--- src/rtl/dec_pkg.sv ---
// -----------------------------------------------------------------------------
// dec_pkg
// Shared definitions for the one-hot decoder block:
//   - dec_state_e : controller state encoding (IDLE / HOLD / SCAN)
//   - SEL_W_DEF   : default select width
//   - HOLD_W_DEF  : default dwell-count width
// -----------------------------------------------------------------------------
package dec_pkg;

  localparam int SEL_W_DEF  = 3;
  localparam int HOLD_W_DEF = 4;

  typedef enum logic [1:0] {
    IDLE = 2'd0,
    HOLD = 2'd1,
    SCAN = 2'd2
  } dec_state_e;

endpackage : dec_pkg

--- src/rtl/dec_hold_timer.sv ---
// -----------------------------------------------------------------------------
// dec_hold_timer
// Dwell down-counter shared by the HOLD and SCAN states of the decoder.
// Priority: clear > load > decrement. The count never goes below zero.
//
// Ports:
//   clk      : clock, rising edge
//   rst_n    : asynchronous active-low reset, count -> 0
//   clear    : synchronous clear to 0
//   load     : load load_val
//   load_val : value loaded on load
//   dec      : decrement by one while non-zero
//   count    : current count
//   zero     : count == 0
// -----------------------------------------------------------------------------
module dec_hold_timer #(
  parameter int W = dec_pkg::HOLD_W_DEF
) (
  input  logic         clk,
  input  logic         rst_n,
  input  logic         clear,
  input  logic         load,
  input  logic [W-1:0] load_val,
  input  logic         dec,
  output logic [W-1:0] count,
  output logic         zero
);

  // NOTE: state is updated with non-blocking assignments inside an
  // always_ff that lists the asynchronous reset in its sensitivity list, so
  // every register settles on the same edge without ordering races.
  always_ff @(posedge clk or negedge rst_n) begin
    if (!rst_n) begin
      count <= '0;
    end else if (clear) begin
      count <= '0;
    end else if (load) begin
      count <= load_val;
    end else if (dec && (count != '0)) begin
      count <= count - 1'b1;
    end
  end

  assign zero = (count == '0);

endmodule : dec_hold_timer

--- src/rtl/onehot_decoder_seq.sv ---
// -----------------------------------------------------------------------------
// onehot_decoder_seq
// Registered one-hot decoder with a per-request dwell time and an optional
// auto-scan mode that walks the one-hot output across all indices.
//
// Configuration:
//   DEC_SCAN_EN : when defined, mode=1 enables the SCAN state and scan_wrap.
//                 When undefined, mode is ignored and scan_wrap is tied 0.
//
// Ports:
//   clk       : clock, all state on rising edge
//   rst_n     : asynchronous active-low reset
//   en_n      : active-low enable; high aborts and holds the block idle
//   mode      : 0 = direct decode, 1 = auto-scan
//   in_valid  : sel/hold request valid (direct mode)
//   in_ready  : request can be accepted this cycle (combinational)
//   sel       : index to decode
//   hold      : dwell in cycles, 0 treated as 1
//   y         : registered one-hot output
//   y_valid   : y is non-zero
//   scan_wrap : one-cycle pulse when the scan returns to index 0
// -----------------------------------------------------------------------------
module onehot_decoder_seq
  import dec_pkg::*;
#(
  parameter  int SEL_W  = SEL_W_DEF,
  parameter  int HOLD_W = HOLD_W_DEF,
  localparam int OUT_W  = 2 ** SEL_W
) (
  input  logic              clk,
  input  logic              rst_n,
  input  logic              en_n,
  input  logic              mode,
  input  logic              in_valid,
  output logic              in_ready,
  input  logic [SEL_W-1:0]  sel,
  input  logic [HOLD_W-1:0] hold,
  output logic [OUT_W-1:0]  y,
  output logic              y_valid,
  output logic              scan_wrap
);

  dec_state_e        state, state_next;
  logic [OUT_W-1:0]  y_next;
  logic              wrap_next;

  logic              tmr_clear;
  logic              tmr_load;
  logic              tmr_dec;
  logic [HOLD_W-1:0] tmr_load_val;
  logic [HOLD_W-1:0] tmr_count;
  logic              tmr_zero;

  logic              mode_eff;
  logic              accept;
  logic [OUT_W-1:0]  sel_onehot;

`ifdef DEC_SCAN_EN
  assign mode_eff = mode;
`else
  // Scan support is compiled out; mode is deliberately left unused.
  logic unused_mode;
  assign unused_mode = mode;
  assign mode_eff    = 1'b0;
`endif

  // A dwell of 0 behaves as 1, so the counter reload is max(hold,1)-1.
  assign tmr_load_val = (hold == '0) ? '0 : hold - 1'b1;

  always_comb begin
    sel_onehot      = '0;
    sel_onehot[sel] = 1'b1;
  end

  assign in_ready = !en_n && !mode_eff &&
                    ((state == IDLE) || ((state == HOLD) && tmr_zero));
  assign accept   = in_valid && in_ready;

  dec_hold_timer #(
    .W (HOLD_W)
  ) u_hold_timer (
    .clk      (clk),
    .rst_n    (rst_n),
    .clear    (tmr_clear),
    .load     (tmr_load),
    .load_val (tmr_load_val),
    .dec      (tmr_dec),
    .count    (tmr_count),
    .zero     (tmr_zero)
  );

  // Next-state and next-output logic.
  always_comb begin
    // NOTE: every signal driven here is assigned a default first so that no
    // path through the case statement can leave one unassigned (no latches).
    state_next = state;
    y_next     = y;
    wrap_next  = 1'b0;
    tmr_clear  = 1'b0;
    tmr_load   = 1'b0;
    tmr_dec    = 1'b0;

    if (en_n) begin
      state_next = IDLE;
      y_next     = '0;
      tmr_clear  = 1'b1;
    end else begin
      unique case (state)
        IDLE: begin
          if (accept) begin
            state_next = HOLD;
            y_next     = sel_onehot;
            tmr_load   = 1'b1;
          end else if (mode_eff) begin
            state_next = SCAN;
            y_next     = {{(OUT_W-1){1'b0}}, 1'b1};
            tmr_load   = 1'b1;
          end
        end

        HOLD: begin
          if (accept) begin
            // Back-to-back request in the final dwell cycle: no zero gap.
            y_next   = sel_onehot;
            tmr_load = 1'b1;
          end else if (tmr_zero) begin
            state_next = IDLE;
            y_next     = '0;
          end else begin
            tmr_dec = 1'b1;
          end
        end

        SCAN: begin
`ifdef DEC_SCAN_EN
          if (!mode_eff) begin
            state_next = IDLE;
            y_next     = '0;
            tmr_clear  = 1'b1;
          end else if (tmr_zero) begin
            // Rotate left; the top bit falling back to bit 0 is the wrap.
            y_next    = {y[OUT_W-2:0], y[OUT_W-1]};
            wrap_next = y[OUT_W-1];
            tmr_load  = 1'b1;
          end else begin
            tmr_dec = 1'b1;
          end
`else
          state_next = IDLE;
          y_next     = '0;
          tmr_clear  = 1'b1;
`endif
        end

        default: begin
          state_next = IDLE;
          y_next     = '0;
          tmr_clear  = 1'b1;
        end
      endcase
    end
  end

  always_ff @(posedge clk or negedge rst_n) begin
    if (!rst_n) begin
      state     <= IDLE;
      y         <= '0;
      scan_wrap <= 1'b0;
    end else begin
      state     <= state_next;
      y         <= y_next;
`ifdef DEC_SCAN_EN
      scan_wrap <= wrap_next;
`else
      scan_wrap <= 1'b0;
`endif
    end
  end

  assign y_valid = |y;

endmodule : onehot_decoder_seq
--- config.mk ---
export PLATFORM = ihp-sg13g2
export DESIGN_NAME = onehot_decoder_seq
export DESIGN_NICKNAME = d
export VERILOG_FILES = /design/src/rtl/dec_pkg.sv /design/src/rtl/dec_hold_timer.sv /design/src/rtl/onehot_decoder_seq.sv
export SDC_FILE = /design/constraint.sdc
export NUM_CORES = 1
export LEC_CHECK = 0
export BUFFER_PORTS_ARGS = -buffer_cell sg13g2_buf_4
export CELL_PAD_IN_SITES_DETAIL_PLACEMENT = 1
export CELL_PAD_IN_SITES_GLOBAL_PLACEMENT = 1
export CORE_AREA = 24 24 87 90
export DETAILED_ROUTE_END_ITERATION = 10
export DIE_AREA = 0 0 111 114
export PLACE_DENSITY_LB_ADDON = 0.3
export SLEW_MARGIN = 10
export SYNTH_ARGS = -nofsm -noshare
export SYNTH_HDL_FRONTEND = slang
export SYNTH_SLANG_ARGS = --single-unit
--- constraint.sdc ---
create_clock -name clk -period 1.4 [get_ports clk]
set_clock_uncertainty 0.15 [all_clocks]
set_input_delay 0.07 -clock clk [delete_from_list [all_inputs] [get_ports clk]]
set_output_delay 0.07 -clock clk [all_outputs]
set_load 0.01 [all_outputs]
--- ihp-sg13g2_excerpts/config.mk ---
# From ihp-sg13g2/config.mk (excerpt)
# The design's config.mk overrides what is set with ?=.
export DONT_USE_CELLS += \
sg13g2_lgcp_1 \
sg13g2_sighold \
sg13g2_slgcp_1 \
sg13g2_dfrbp_2
export IO_PLACER_V ?= Metal2
export IO_PLACER_H ?= Metal3
export MIN_ROUTING_LAYER    ?= Metal2
export MAX_ROUTING_LAYER    ?= Metal5
--- ihp-sg13g2_excerpts/tech.lef ---
# From ihp-sg13g2/lef/sg13g2_tech.lef (excerpt)
LAYER Metal2
  TYPE ROUTING ;
  DIRECTION VERTICAL ;
  PITCH 0.48 ;
  WIDTH 0.20 ;
END Metal2
LAYER Metal3
  TYPE ROUTING ;
  DIRECTION HORIZONTAL ;
  PITCH 0.42 ;
  WIDTH 0.20 ;
END Metal3
LAYER Metal4
  TYPE ROUTING ;
  DIRECTION VERTICAL ;
  PITCH 0.48 ;
  WIDTH 0.20 ;
END Metal4
LAYER Metal5
  TYPE ROUTING ;
  DIRECTION HORIZONTAL ;
  PITCH 0.42 ;
  WIDTH 0.20 ;
END Metal5
# From ihp-sg13g2/lef/sg13g2_stdcell.lef (excerpt)
SITE CoreSite
  CLASS CORE ;
  SIZE 0.48 BY 3.78 ;
END CoreSite
--- ihp-sg13g2_excerpts/setRC.tcl ---
# From ihp-sg13g2/setRC.tcl (excerpt)
# Resistance in kohm and capacitance in pF, per um of wire. Final timing uses extracted values instead.
set_layer_rc -layer Metal2 -resistance 2.53519E-03 -capacitance 1.69121E-04
set_layer_rc -layer Metal3 -resistance 1.54329E-03 -capacitance 1.82832E-04
set_layer_rc -layer Metal4 -resistance 6.31424E-04 -capacitance 1.66454E-04
set_layer_rc -layer Metal5 -resistance 6.84051E-04 -capacitance 8.57431E-05
set_wire_rc -signal -resistance 2.07259E-03 -capacitance 1.73072E-04
set_wire_rc -clock -resistance 2.48603E-03 -capacitance 1.44812E-04
--- ihp-sg13g2_excerpts/cells.lib ---
/* Parts of the Liberty data used for synthesis and timing (excerpt, values as in the source). It
   holds, for a selection of cell families, the type with the most instances after synthesis of run
   1. Some cells of the worst setup path after layout of run 1 are included. Delay tables are given
   for some arcs of that path. Everything else is left out. */
/* ihp-sg13g2/lib/sg13g2_stdcell_typ_1p20V_25C.lib */
library (sg13g2_stdcell_typ_1p20V_25C) {
  delay_model : table_lookup;
  capacitive_load_unit (1,pf);
  leakage_power_unit : "1pW";
  time_unit : "1ns";
  voltage_unit : "1V";
  nom_temperature : 25;
  nom_voltage : 1.2;
  operating_conditions (sg13g2_stdcell_typ_1p20V_25C) {
    process : 1;
    temperature : 25;
    voltage : 1.2;
  }
  lu_table_template (TIMING_DELAY_7x7ds1) {
    variable_1 : input_net_transition;
    variable_2 : total_output_net_capacitance;
  }
  cell (sg13g2_a21o_1) {
    area : 12.7008;
    cell_leakage_power : 158.296;
    pin (X) {
      direction : "output";
      function : "((A1*A2)+B1)";
      max_capacitance : 0.3;
    }
    pin (A1) {
      direction : "input";
      capacitance : 0.00271758;
    }
    pin (A2) {
      direction : "input";
      capacitance : 0.00280734;
    }
    pin (B1) {
      direction : "input";
      capacitance : 0.00263163;
    }
  }
  cell (sg13g2_buf_4) {
    area : 14.5152;
    pin (X) {
      direction : "output";
      function : "A";
      max_capacitance : 1.2;
      timing () {
        related_pin : "A";
        timing_sense : positive_unate;
        timing_type : combinational;
        cell_rise (TIMING_DELAY_7x7ds1) {
          index_1 ("0.0186, 0.0966, 0.174, 0.3294, 0.6408, 1.263, 2.5074");
          index_2 ("0.001, 0.0936, 0.156, 0.2592, 0.432, 0.72, 1.2");
          values ( \
            "0.0708627, 0.146472, 0.190494, 0.262318, 0.382614, 0.582578, 0.915767", \
            "0.112562, 0.189354, 0.233147, 0.305124, 0.425221, 0.625319, 0.958699", \
            "0.142069, 0.221334, 0.264958, 0.336668, 0.456993, 0.657009, 0.989728", \
            "0.186016, 0.270647, 0.313167, 0.384914, 0.504516, 0.704125, 1.03711", \
            "0.250398, 0.343617, 0.387176, 0.458528, 0.576566, 0.774763, 1.10751", \
            "0.343592, 0.452729, 0.497676, 0.567669, 0.685707, 0.882699, 1.21466", \
            "0.476174, 0.609273, 0.659483, 0.731131, 0.84833, 1.04444, 1.3752" \
          );
        }
      }
    }
    pin (A) {
      direction : "input";
      capacitance : 0.00370215;
    }
  }
  cell (sg13g2_dfrbpq_1) {
    area : 48.9888;
    cell_leakage_power : 510.516;
    pin (Q) {
      direction : "output";
      function : "IQ";
      max_capacitance : 0.3;
    }
    pin (CLK) {
      direction : "input";
      capacitance : 0.00276968;
    }
    pin (D) {
      direction : "input";
      capacitance : 0.00141962;
    }
    pin (RESET_B) {
      direction : "input";
      capacitance : 0.00508666;
    }
    ff (IQ,IQN) {
      clear : "RESET_B'";
      clocked_on : "CLK";
      next_state : "D";
    }
  }
  cell (sg13g2_nor2_2) {
    area : 10.8864;
    pin (Y) {
      direction : "output";
      function : "!(A+B)";
      max_capacitance : 0.3;
      timing () {
        related_pin : "B";
        timing_sense : negative_unate;
        timing_type : combinational;
        cell_fall (TIMING_DELAY_7x7ds1) {
          index_1 ("0.0186, 0.0966, 0.174, 0.3294, 0.6408, 1.263, 2.5074");
          index_2 ("0.001, 0.0234, 0.039, 0.0648, 0.108, 0.18, 0.3");
          values ( \
            "0.0197571, 0.0476104, 0.0650549, 0.0937577, 0.141823, 0.221673, 0.354802", \
            "0.0386333, 0.0870498, 0.10944, 0.141944, 0.191559, 0.271936, 0.405015", \
            "0.0485818, 0.112864, 0.141504, 0.180362, 0.23623, 0.320312, 0.454285", \
            "0.060578, 0.150354, 0.188545, 0.239802, 0.308881, 0.40617, 0.549165", \
            "0.0757694, 0.202549, 0.257308, 0.327136, 0.420615, 0.5438, 0.714947", \
            "0.0931214, 0.270547, 0.349765, 0.451501, 0.580804, 0.751288, 0.973879", \
            "0.108972, 0.352664, 0.46555, 0.612956, 0.803258, 1.04346, 1.35258" \
          );
        }
      }
    }
    pin (A) {
      direction : "input";
      capacitance : 0.00580332;
    }
    pin (B) {
      direction : "input";
      capacitance : 0.00560432;
    }
  }
  cell (sg13g2_nor3_1) {
    area : 9.072;
    cell_leakage_power : 95.0841;
    pin (Y) {
      direction : "output";
      function : "!(A+B+C)";
      max_capacitance : 0.3;
    }
    pin (A) {
      direction : "input";
      capacitance : 0.00301098;
    }
    pin (B) {
      direction : "input";
      capacitance : 0.00302226;
    }
    pin (C) {
      direction : "input";
      capacitance : 0.00289876;
    }
  }
  cell (sg13g2_o21ai_1) {
    area : 9.072;
    cell_leakage_power : 126.64;
    pin (Y) {
      direction : "output";
      function : "!((A1+A2)*B1)";
      max_capacitance : 0.3;
    }
    pin (A1) {
      direction : "input";
      capacitance : 0.00337155;
    }
    pin (A2) {
      direction : "input";
      capacitance : 0.0033406;
    }
    pin (B1) {
      direction : "input";
      capacitance : 0.00320963;
    }
  }
}
Word level (Yosys, flattened, before mapping)
Cells that the tools add are included.

Bits in registers: 14. Bits in latches: 0. RAM bits: 0. ROM bits: 0. Input port bits: 12. Output and inout port bits: 11. Logic and storage cells: 53. Memories kept: 0.

Add/subtract/negate cells: 2. $mul: 0. Div/mod/pow operators: 0. Order comparisons: 2. Eq/ne operators: 5. Shift operators: 0. Mux-type cells: 25. Bitwise operators: 0. Reduce and logical (&&, ||, !) cells: 16.

Operator list (count): 8-bit two-way mux (4); 4-bit two-way mux (4); 8-bit case mux with 2 select lines (1); 1-bit two-way mux (10); 3-bit inequality test, second input constant (3); 4-bit zero test (2); 2-bit two-way mux (4); 8-bit OR reduction (1); 4-bit by 1-bit subtractor with 4-bit output, second input constant (2); 1-bit logical AND (5); 3-bit by 4-bit less-than comparator with 1-bit output, second input constant (1); 4-bit inequality test, second input constant (1); 2-bit case mux with 2 select lines (1); 4-bit nonzero test (1); 1-bit demux with 3-bit select (1); 3-bit by 1-bit >= comparator with 1-bit output, second input constant (1); 3-bit AND reduction (1); 3-bit nonzero test (1); 2-bit by 1-bit == test with 1-bit output, second input constant (1); 2-bit zero test (1); 2-bit AND reduction (1); 2-bit OR reduction (1); 1-bit zero test (1); 1-bit logical OR (1).

Depth between registers and ports, before layout
Gate-level depths: netlist of run 1.

Depth after elaboration: 12. Depth in mapped cells: 5. Gate-level depth less buffers: 4.

By module
Synthesis of run 1 repeated with hierarchy kept, for this count alone.

Cell total of the unflattened synthesis: 82. Area, all modules: 1378.9 um^2.

Modules (own cells, without submodules): onehot_decoder_seq (instances 1, cells an instance 56, area each 967.1 um^2, sequential area each 440.9 um^2); dec_hold_timer (instances 1, cells an instance 26, area each 411.8 um^2, sequential area each 196.0 um^2).

Worst setup path after synthesis of run 1
No wires, ideal clock.

Kind: reg2reg. From: register u_hold_timer.count[0]. To: register u_hold_timer.count[2]. Library setup time: 138 ps. Arrival time: 777 ps. Required time: 1112 ps. Setup slack: 335 ps. Cell stages (with the launch flop): 5. Path buffers: 0. Period minus slack after synthesis: 1065 ps. Cell sequence: dfrbpq_1 -> nor4_2 -> nand2b_2 -> nand2_2 -> a221oi_1.

Longest elaborated chain between the ends: 10. Elaborated cells on any way between the ends: 19. Classes of those cells: 1 x add/sub; 10 x mux; 8 x reduce/logical.

RTL lines: start: declaration (line dec_hold_timer.sv:25) `output logic [W-1:0] count,`; start signal: assignment (line dec_hold_timer.sv:38) `count <= load_val;`; start signal: assignment (line dec_hold_timer.sv:40) `count <= count - 1'b1;`; 4-bit zero test (line dec_hold_timer.sv:44) `assign zero = (count == '0);`; 1-bit logical AND (line onehot_decoder_seq.sv:76) `((state == IDLE) || ((state == HOLD) && tmr_zero));`; 1-bit logical OR (line onehot_decoder_seq.sv:76); 1-bit logical AND (line onehot_decoder_seq.sv:75) `assign in_ready = !en_n && !mode_eff &&`; 1-bit logical AND (line onehot_decoder_seq.sv:77) `assign accept = in_valid && in_ready;`; 1-bit two-way mux (line onehot_decoder_seq.sv:122) `if (accept) begin`; 1-bit two-way mux (on tied branches); 1-bit two-way mux (line onehot_decoder_seq.sv:103) `if (en_n) begin`; 4-bit two-way mux or 1-bit logical AND (tied branches) (line dec_hold_timer.sv:37, dec_hold_timer.sv:39); 4-bit two-way mux or 3-bit nonzero test (tied branches).

Several ways; a longest one is shown, not always the timed one. The select of a mux whose other input is x is not followed. A chain may end at the register's enable or synchronous reset.

Worst setup path after layout of run 1
From: register u_hold_timer.count[0]. To: output port in_ready.

Longest elaborated chain between the ends: 4.

RTL lines: 4-bit zero test (line dec_hold_timer.sv:44); 1-bit logical AND (line onehot_decoder_seq.sv:76); 1-bit logical OR (line onehot_decoder_seq.sv:76); 1-bit logical AND (line onehot_decoder_seq.sv:75); end: declaration (line onehot_decoder_seq.sv:35) `output logic in_ready,`.

No other way between the ends.

The excerpt's cells in the synthesized netlist of run 1
Instances and area: dfrbpq_1 (count 13, total area 636.9 um^2); a21o_1 (count 8, total area 101.6 um^2); o21ai_1 (count 8, total area 72.6 um^2); nor3_1 (count 7, total area 63.5 um^2); nor2_2 (count 1, total area 10.9 um^2); types not in the excerpt (22) (count 46, total area 469.9 um^2); all cells (count 83, total area 1355.3 um^2).

Worst setup path after layout of run 1, arc by arc
With extracted wires. A load is pins plus wire; the timer also models wire resistance, so a delay can differ from the table's value at that load.

Kind: reg2out. Clock arrival at the launching flip-flop: 0.1686 ns.

Arc by arc: dfrbpq_1 (pins CLK -> Q, edge in and out rise -> fall, input wire delay 0.0000 ns, input slew 0.0682 ns, fanout 8, load 0.0384 pF, arc delay 0.2660 ns, output arrival 0.4346 ns); nor4_2 (pins A -> Y, edge in and out fall -> rise, input wire delay 0.0009 ns, input slew 0.1228 ns, fanout 5, load 0.0263 pF, arc delay 0.2950 ns, output arrival 0.7304 ns); nor2_2 (pins B -> Y, edge in and out rise -> fall, input wire delay 0.0001 ns, input slew 0.2716 ns, fanout 6, load 0.0271 pF, arc delay 0.1446 ns, output arrival 0.8752 ns); nor2_1 (pins B -> Y, edge in and out fall -> rise, input wire delay 0.0002 ns, input slew 0.0996 ns, fanout 1, load 0.0052 pF, arc delay 0.0864 ns, output arrival 0.9617 ns); buf_4 (pins A -> X, edge in and out rise -> rise, input wire delay 0.0000 ns, input slew 0.0734 ns, fanout 1, load 0.0126 pF, arc delay 0.1097 ns, output arrival 1.0715 ns).

Arrival time: 1.0717 ns. Required time: 1.1800 ns. Setup slack: 0.1083 ns.

==> out/results.ini, run 1 <==
[worst_setup_path]
crit_path_cell_trace = nor4_2, nor2_2, nor2_1, buf_4
crit_slowest_cell = nor4_2
endpoint_kind = output port
crit_buf_inv = 1
path_class = reg2out
critical_path.max_fanout = 8
arrival_ns = 1.07
cp.required_ns = 1.18
path_delay_family = simple AND/OR/NAND/NOR gates
cpPeakStageDelay_ns = 0.30
cp-start-kind = register

[placement]
dp_hpwl_um = 2480
gp_congestion = 0.511
portBuffers = 20
placed_cells = 102
place_area_sq_mm = 0.00164

[clock_tree]
cts_buffers = 3
clk_latency_ns = 0.18
cts_tree = done
cts-htree-levels = 1
postCtsSetupBuffers = 0
clockBufferDepth = 2
clock-sinks = 13
cts-root-buf = buf_2
cts.reportedPaths.clkPinSlew_ns = 0.07

[synth]
yosysUniqueCellTypes = 27
ys_warn_count = 1
synthFlopType = dfrbpq_1
syn_avg_cell_area_sq_um = 16.3
ys_seq_elements = 13
syn_area_sq_mm = 0.00136
synth_cells = 83
syn-num-nets = 95
seq_area_frac_synth_pct = 47.0

[cells_and_area]
final_util_pct = 46.0
nets = 124
final_area_sq_mm = 0.00175
drive_gt1_share_pct = 27.0
n_antenna_cell = 0
seq_area_sq_um = 637
final_cells = 111
n_fill_cell = 266
multi_input_area_sq_um = 671
syn2layout_area_growth_pct = 29.2
final_cell_mix = 20 x buf_4, 13 x dfrbpq_1, 8 x o21ai_1, 8 x a21o_1, 7 x nor3_1
final_common_cell = buf_4

[floorplanning]
start_util_pct = 35.6
die-area_sq_mm = 0.0127
rows = 16
die_w_um = 111
pin_count = 23
taps = 0
coreArea_sq_mm = 0.00380
die_y_um = 114

[routing]
wl_metal2_um = 1670
route.metal3.wl_um = 1330
wl_per_cell_um = 27.5
drt_iter0_markers = 41
via_count = 716
ant_nets = 0
wl_metal4_um = 47
via_per_inst = 6.45
routed_wirelength_um = 3050
drcViolationCount = 0
drt-pass1-iter-count = 4

[flow_run]
maxCapViolCount = 0

[grt]
antenna_found_initial = 0
grt_usage_pct = 3.55
grt_pass1_wl_um = 4870
grt_pass1_vias = 756
grt_remaining_overflow = 0
grt_max_degree = 9

[timing]
setup_tns_ns = 0
fin_crit_ns = 1.29
relSlewSlack_pct = 89.2
max_freq_ghz = 0.774
setup_viol = 0
slew_violations = 0
grt_setup_unrepaired = false
timing.hold.ws_ns = 0.000970
finalCritPeriodShare_pct = 92.3
drv_fanout = 0
hold_viol = 0
worst_slew_pin_slew_ns = 0.272

[run_status]
outcome = finished clean

[power]
power.density_mw_per_mm2 = 455
p_leak_uw = 0.128
vdd_drop_max_mv = 1.81

[hold_path]
hold_class = in2reg

==> layer usage <==
metal   GRT usage, %  share of wire, %  vias to the layer above
Metal4             0               1.5                        0
Metal2          9.60                55                      338
Metal1             -                 -                      372
Metal5             0                 0                        -
Metal3          5.20                44                        6
==> final cells by class <==
cell class,count,area share (%)
inverters,3,0.933
repair buffers,27,22.1
clock buffers,3,1.55
clock inverters,1,0.311
multi-input cells,63,38.3
flip-flops and latches,13,36.4
tie cells,1,0.415
==> worst reg2reg max path: stages (launching register included) <==
cell,delay (ns)
dfrbpq_1,0.27
nor4_2,0.30
o21ai_1,0.19
nor3_1,0.14
a21o_1,0.09
==> cell usage after synthesis (2+ instances only) <==
cell	instances	share of area (%)
nor2b_1	3	2.0
nand2b_1	3	2.0
a221oi_1	3	3.2
o21ai_1	8	5.4
nor3_1	7	4.7
nor4_1	5	4.0
a21oi_1	6	4.0
buf_1	2	1.1
dfrbpq_1	13	47
inv_1	3	1.2
nand2_1	3	1.6
nor2b_2	2	1.9
a22oi_1	2	1.6
a21o_1	8	7.5
nor2_1	3	1.6
==> registers in the layout (all words and copies together), names as in the netlist <==
name / flops
state: 1
u_hold_timer.count: 4
y: 8
==> cells by family (layout without fill, tap and decap cells) <==
kind of cell	Yosys count	in the layout	share of synthesized area, %
multiplexers	1	1	1.34
AND/OR/NAND/NOR	35	35	26.5
buffers and inverters	6	34	2.95
flip-flops	13	13	47.0
other	1	1	0.536
AO/OA/AOI/OAI	27	27	21.7
==> stage by stage <==
stage               setup WS [ns]  power [uW]
detailed placement          0.178         677
CTS                        0.0802         800
global route              0.00797         827
floorplan                   0.335         616
global placement            0.177         673
finish                      0.108         796
==> power by group <==
group	total [uW]	switching [uW]	internal [uW]
registers	538	16.8	521
clock network	123	77.1	45.3
logic	136	65.7	70.3
total	796	160	636
==> final timing paths <==
check	start	endpoint	slack [ns]	cells after the start
max in group asynchronous	rst_n	y[7]	0.49	3
min in group asynchronous	rst_n	u_hold_timer.count[3]	0.31	2
worst min register to register	y[5]	y[5]	0.19	1
worst min-delay path	hold[0]	u_hold_timer.count[0]	0.001	4
worst max-delay path	u_hold_timer.count[0]	in_ready	0.11	4
worst max register to register	u_hold_timer.count[0]	y[3]	0.17	4
==> repair_timing <==
action | CTS | global route
resized for setup | 0 | 0
hold buffers | 5 | 0
hold endpoints to repair | 17 | 0
No activity file was read; power rests on OpenSTA's default activity.
==> run 2, diff against run 1 <==
--- a/config.mk
+++ b/config.mk
@@ -12,4 +12,5 @@
 export DETAILED_ROUTE_END_ITERATION = 10
 export DIE_AREA = 0 0 111 114
+export GPL_TIMING_DRIVEN = 0
 export PLACE_DENSITY_LB_ADDON = 0.3
 export SLEW_MARGIN = 10
==> constraint.sdc (replaced) <==
create_clock -name clk -period 1 [get_ports clk]
set_clock_uncertainty 0.15 [all_clocks]
set_input_delay 0.2 -clock clk [delete_from_list [all_inputs] [get_ports clk]]
set_output_delay 0.2 -clock clk [all_outputs]
set_load 0.01 [all_outputs]
==> run 2 against run 1 <==
  * The flow now finishes with violations (negative setup slack)
  * Count of clock-buffer cells in the layout stayed put
  * Wire length is 4.8% higher
  * Sequential share of layout area is 1.6 points lower
  * Worst setup slack worse by 0.25 ns
  * Combinational power is 68% higher
  * Hold slack better by 0.088 ns
  * Largest cell class unchanged
==> out/results.ini, run 2 (same netlist as run 1, synthesis figures left out) <==
[timing]
finalCritPeriodShare_pct = 114
worst_slew_pin_slew_ns = 0.265  ; -0.00651 ns
setup_tns_ns = -1.07  ; -1.07 ns
relSlewSlack_pct = 89.4  ; +0.26 points
max_freq_ghz = 0.877
hold_viol = 0  ; unchanged
slew_violations = 0  ; unchanged
drv_fanout = 0  ; unchanged
setup_viol = 11  ; +11
grt_setup_unrepaired = true
fin_crit_ns = 1.14
timing.final.ws_setup_ns = -0.140  ; -0.248 ns

[cells_and_area]
drive_gt1_share_pct = 44.4  ; +17 points
n_antenna_cell = 0  ; unchanged
reg.largest.list = y (8), u_hold_timer.count (4), state (1)
largest_reg_flops = 8  ; unchanged
final_cells = 117  ; +5.4%
final_cell_mix = 19 x buf_4, 10 x buf_1, 8 x o21ai_1, 8 x a21o_1, 7 x dfrbpq_2
n_fill_cell = 262  ; -1.5%
final_common_cell = buf_4
syn2layout_area_growth_pct = 37.8
regMostFlops = y
nets = 130  ; +4.8%

[placement]
dp_hpwl_um = 2460  ; -0.72%
placed_cells = 105  ; +2.9%
gp_congestion = 0.513  ; +0.29%
portBuffers = 19  ; -5.0%

[clock_tree]
clk_latency_ns = 0.18  ; about the same
clock-sinks = 13  ; unchanged
cts-root-buf = buf_2
cts_buffers = 3  ; unchanged
cts-htree-levels = 1  ; unchanged
cts.reportedPaths.clkPinSlew_ns = 0.08  ; about the same
cts_hold_buf = 0  ; -5
clockBufferDepth = 2  ; unchanged
cts_tree = done

[grt]
antenna_found_initial = 0  ; unchanged
grt_busiest_layer = Metal2
grt_usage_pct = 3.78  ; +0.23 points
metal2_usage_pct = 10.5  ; +0.89 points
grt_pass1_wl_um = 5210  ; +7.1%
grt_pass1_vias = 795  ; +5.2%
use_metal4_pct = 0  ; unchanged
global_route.usage.metal3_pct = 5.34  ; +0.14 points
grt_max_degree = 9  ; unchanged
grt_remaining_overflow = 0  ; unchanged

[worst_setup_path]
arrival_ns = 0.79  ; -0.28 ns
cpPeakStageDelay_ns = 0.21  ; -0.09 ns
path_depth = 4  ; unchanged
cp-start-kind = register
path_class = reg2out
critical_path.max_fanout = 2  ; -6
rr_worst_depth = 5  ; +1
endpoint_kind = output port
crit_path_cell_trace = nor4_2, nor2_2, nor2_2, buf_4
cp_common_cell = nor2_2
path_delay_family = simple AND/OR/NAND/NOR gates
crit_slowest_cell = dfrbpq_2
cp.required_ns = 0.65  ; -0.53 ns
crit_buf_inv = 1  ; unchanged

[flow_run]
maxCapViolCount = 0  ; unchanged

[floorplanning]
die_y_um = 114  ; unchanged
die_w_um = 111  ; unchanged
coreArea_sq_mm = 0.00380  ; unchanged
taps = 0  ; unchanged
pin_count = 23  ; unchanged
rows = 16  ; unchanged
start_util_pct = 35.6  ; unchanged
die-area_sq_mm = 0.0127  ; unchanged

[routing]
drcViolationCount = 0  ; unchanged
drt_iter0_markers = 80  ; +95%
ant_nets = 0  ; unchanged
drt-pass1-iter-count = 4  ; unchanged
routed_wirelength_um = 3190  ; +4.8%
via_count = 716  ; unchanged
via_per_inst = 6.12  ; -5.1%
wl_per_cell_um = 27.3  ; -0.62%

[power]
power.density_mw_per_mm2 = 615  ; +35%
p_leak_uw = 0.122  ; -4.6%
vdd_drop_max_mv = 2.46  ; +36%

[hold_path]
hold_class = in2reg
min_path_cells = 3  ; -1

[run_status]
outcome = complete, but fails checks
failed_checks = negative setup slack

[run 2: worst paths after layout]
kind                                  to                   from  slack (ns)
worst max-delay path            in_ready  u_hold_timer.count[0]       -0.14
worst min-delay path                y[3]                 sel[2]        0.09
worst max register to register      y[1]  u_hold_timer.count[0]       -0.13
worst min register to register      y[4]                   y[4]        0.20
max in group asynchronous       state[0]                  rst_n        0.36
min in group asynchronous           y[6]                  rst_n        0.22
[run 2: where the power goes]
group | internal (uW) | switching [uW]
Sequential | 735 | 14.7
Combinational | 113 | 116
Clock | 63.4 | 107
Total | 911 | 237
[run 2: cell type report]
| type | instances | area, sq um | area share [%] |
|---|---|---|---|
| sequential | 13 | 650 | 34.8 |
| timing repair buffer | 31 | 385 | 20.6 |
| tie | 1 | 7.26 | 0.389 |
| clock inverter | 1 | 5.44 | 0.292 |
| clock buffer | 3 | 27.2 | 1.46 |
| multi-input combinational | 63 | 760 | 40.7 |
| buffer | 2 | 14.5 | 0.777 |
| inverter | 3 | 18.1 | 0.972 |
[run 2: per-layer routing]
layer	wire length, um	share of wire (%)
Metal5	0	0
Metal4	92	2.9
Metal3	1430	45
Metal2	1680	52
[run 2: timing repair]
action	in CTS	in global routing
setup endpoints to repair	15	15
setup buffers	9	0
pin swaps	8	3
endpoints found under the hold margin	0	0
gates resized for setup	17	6
[run 2: per-stage QoR]
stage	hold WS [ns]	util (%)	setup WS [ns]	cell area, sq um	total power [uW]
CTS	0.0794	48.4	-0.156	1840	1150
finish	0.0894	49.1	-0.140	1870	1150
detailed placement	0.178	43.6	-0.197	1660	950
floorplan	0.147	-	-0.00763	1360	864
global placement	0.174	43.0	-0.192	1630	943
global route	0.0695	49.1	-0.227	1870	1210
[run 2: worst reg2reg max path, stage by stage, from the launching register on]
cell	delay (ns)
dfrbpq_2	0.21
nor4_2	0.17
buf_2	0.14
o21ai_1	0.15
nor3_1	0.12
a21o_1	0.09
==> run 3, diff against run 2 <==
- SKIP_LAST_GASP: not set -> 1
==> run 3 against run 2 <==
  * The run still ends with negative setup slack unresolved
  * Via count up 0.70%
  * Non-clock buffer count unchanged
  * Fmax rose by 0.19%
  * Count of clock-buffer cells in the layout unchanged
  * Total power about the same
  * Sequential power barely moved
==> out/results.ini, run 3 (same netlist as run 1, synthesis figures left out) <==
[run_status]
outcome = complete, but fails checks
failed_checks = negative setup slack

[floorplanning]
coreArea_sq_mm = 0.00380  ; unchanged
taps = 0  ; unchanged
die-area_sq_mm = 0.0127  ; unchanged
die_y_um = 114  ; unchanged
die_w_um = 111  ; unchanged
rows = 16  ; unchanged
pin_count = 23  ; unchanged
start_util_pct = 35.6  ; unchanged

[worst_setup_path]
rr_worst_depth = 5  ; unchanged
rr_startpoint = u_hold_timer.count[0]
endpoint_kind = output port
cp-start-kind = register
crit_path_cell_trace = nor4_2, nor2_2, nor2_2, buf_4
cp_common_cell = nor2_2
crit_slowest_cell = dfrbpq_2
path_class = reg2out
reg2reg_to = y[1]
cpPeakStageDelay_ns = 0.21  ; about the same
r2r_slack_ns = -0.12  ; about the same
cp.required_ns = 0.65  ; about the same
critical_path.max_fanout = 2  ; unchanged
arrival_ns = 0.79  ; about the same

[clock_tree]
clockBufferDepth = 2  ; unchanged
cts_hold_buf = 0  ; unchanged
cts.reportedPaths.clkPinSlew_ns = 0.08  ; about the same
clock-sinks = 13  ; unchanged
cts-htree-levels = 1  ; unchanged
cts_tree = done
cts-root-buf = buf_2
cts_buffers = 3  ; unchanged
clk_latency_ns = 0.18  ; about the same

[timing]
fin_crit_ns = 1.14  ; -0.00214 ns
setup_viol = 12  ; +1
timing.final.ws_setup_ns = -0.138  ; +0.00214 ns
hold_viol = 0  ; unchanged
drv_fanout = 0  ; unchanged
max_freq_ghz = 0.879  ; +0.19%
slew_violations = 0  ; unchanged
finalCritPeriodShare_pct = 114  ; -0.21 points
relSlewSlack_pct = 89.9  ; +0.46 points
worst_slew_pin_slew_ns = 0.254  ; -0.0116 ns
grt_setup_unrepaired = true

[power]
p_sw_share_pct = 20.7  ; about the same
vdd_drop_max_mv = 2.46  ; -0.23%
power.density_mw_per_mm2 = 615  ; about the same
p_clk_share_pct = 14.9  ; about the same
seqPwrFrac_pct = 65.3  ; about the same
p_switching_uw = 237  ; about the same
p_leak_uw = 0.122  ; about the same
comb_power_share_pct = 19.8  ; about the same
p_int_uw = 910  ; about the same

[grt]
antenna_found_initial = 0  ; unchanged
grt_remaining_overflow = 0  ; unchanged
grt_max_degree = 9  ; unchanged
grt_pass1_vias = 801  ; +0.75%
grt_usage_pct = 3.79  ; +0.0082 points
grt_pass1_wl_um = 5230  ; +0.42%

[cells_and_area]
n_fill_cell = 263  ; +0.38%
nets = 130  ; unchanged
final_cell_mix = 19 x buf_4, 11 x buf_1, 8 x o21ai_1, 8 x a21o_1, 7 x dfrbpq_2
reg.largest.list = y (8), u_hold_timer.count (4), state (1)
largest_reg_flops = 8  ; unchanged
syn2layout_area_growth_pct = 37.6  ; about the same
final_cells = 117  ; unchanged
final_util_pct = 49.0  ; about the same
regMostFlops = y
drive_gt1_share_pct = 43.6  ; -0.85 points
final_common_cell = buf_4
n_antenna_cell = 0  ; unchanged
final_area_sq_mm = 0.00187  ; about the same

[hold_path]
hp-start = sel[2]
min_to = y[3]
min_path_cells = 3  ; unchanged
hold_class = in2reg

[placement]
place_area_sq_mm = 0.00166  ; unchanged
placed_cells = 105  ; unchanged
dp_hpwl_um = 2460  ; unchanged
portBuffers = 19  ; unchanged
gp_congestion = 0.513  ; unchanged

[flow_run]
maxCapViolCount = 0  ; unchanged

[routing]
ant_nets = 0  ; unchanged
drcViolationCount = 0  ; unchanged
routed_wirelength_um = 3180  ; -0.53%
drt_iter0_markers = 75  ; -6.3%
drt-pass1-iter-count = 4  ; unchanged
wl_per_cell_um = 27.2  ; -0.53%
via_count = 721  ; +0.70%
via_per_inst = 6.16  ; +0.70%

-- run 3: how the worst max path moves through the flow --
stage	startpoint	slack, ns	to	depth (start not counted)
3_3_place_gp	u_hold_timer.count[0]	-0.19	y[4]	4
2_1_floorplan	u_hold_timer.count[3]	-0.008	u_hold_timer.count[2]	4
6_report	u_hold_timer.count[0]	-0.14	in_ready	4
5_1_grt	u_hold_timer.count[0]	-0.23	in_ready	4
3_5_place_dp	state[0]	-0.20	y[4]	6
4_1_cts	u_hold_timer.count[0]	-0.16	in_ready	4
-- run 3: layout make-up --
type                            instances  area, sq um  share of cell area, %
Multi-Input combinational cell         63          760                   40.8
Sequential cell                        13          650                   34.8
Timing Repair Buffer                   31          383                   20.5
Clock buffer                            3         27.2                   1.46
Inverter                                3         18.1                  0.973
Buffer                                  2         14.5                  0.778
Tie cell                                1         7.26                  0.389
Clock inverter                          1         5.44                  0.292
-- run 3: layer usage --
| metal | global-route usage, % | wire (um) |
|---|---|---|
| Metal2 | 10.5 | 1650 |
| Metal3 | 5.40 | 1430 |
| Metal4 | 0 | 95 |
| Metal5 | 0 | 0 |
-- run 3: per-stage QoR --
stage / setup TNS [ns] / power, uW / hold WS [ns] / setup WS (ns)
after global placement: -1.88 / 943 / 0.174 / -0.192
after global routing: -2.15 / 1210 / 0.0695 / -0.227
final: -1.02 / 1150 / 0.0893 / -0.138
after detailed placement: -2.11 / 950 / 0.178 / -0.197
after CTS: -1.28 / 1150 / 0.0794 / -0.156
after floorplan: -0.0443 / 864 / 0.147 / -0.00763
-- run 3: worst max-delay path: cells and delay by family (launching register included) --
kind,cells,cell delay [ns]
flops,1,0.21
simple gates,3,0.31
buf+inv,1,0.10
-- run 3: timing repair --
item | in CTS | in global routing
gates resized for setup | 17 | 5
pin swaps | 7 | 4
setup buffers | 9 | 0
hold endpoints to repair | 0 | 0
setup endpoints to repair | 15 | 15
-- run 3: power by group through the flow --
stage               Clock [uW]  Sequential, uW  Combinational [uW]
floorplan                    0             763                 101
global placement             0             766                 176
detailed placement           0             767                 183
CTS                        181             746                 226
global route               206             748                 252
finish                     171             749                 228
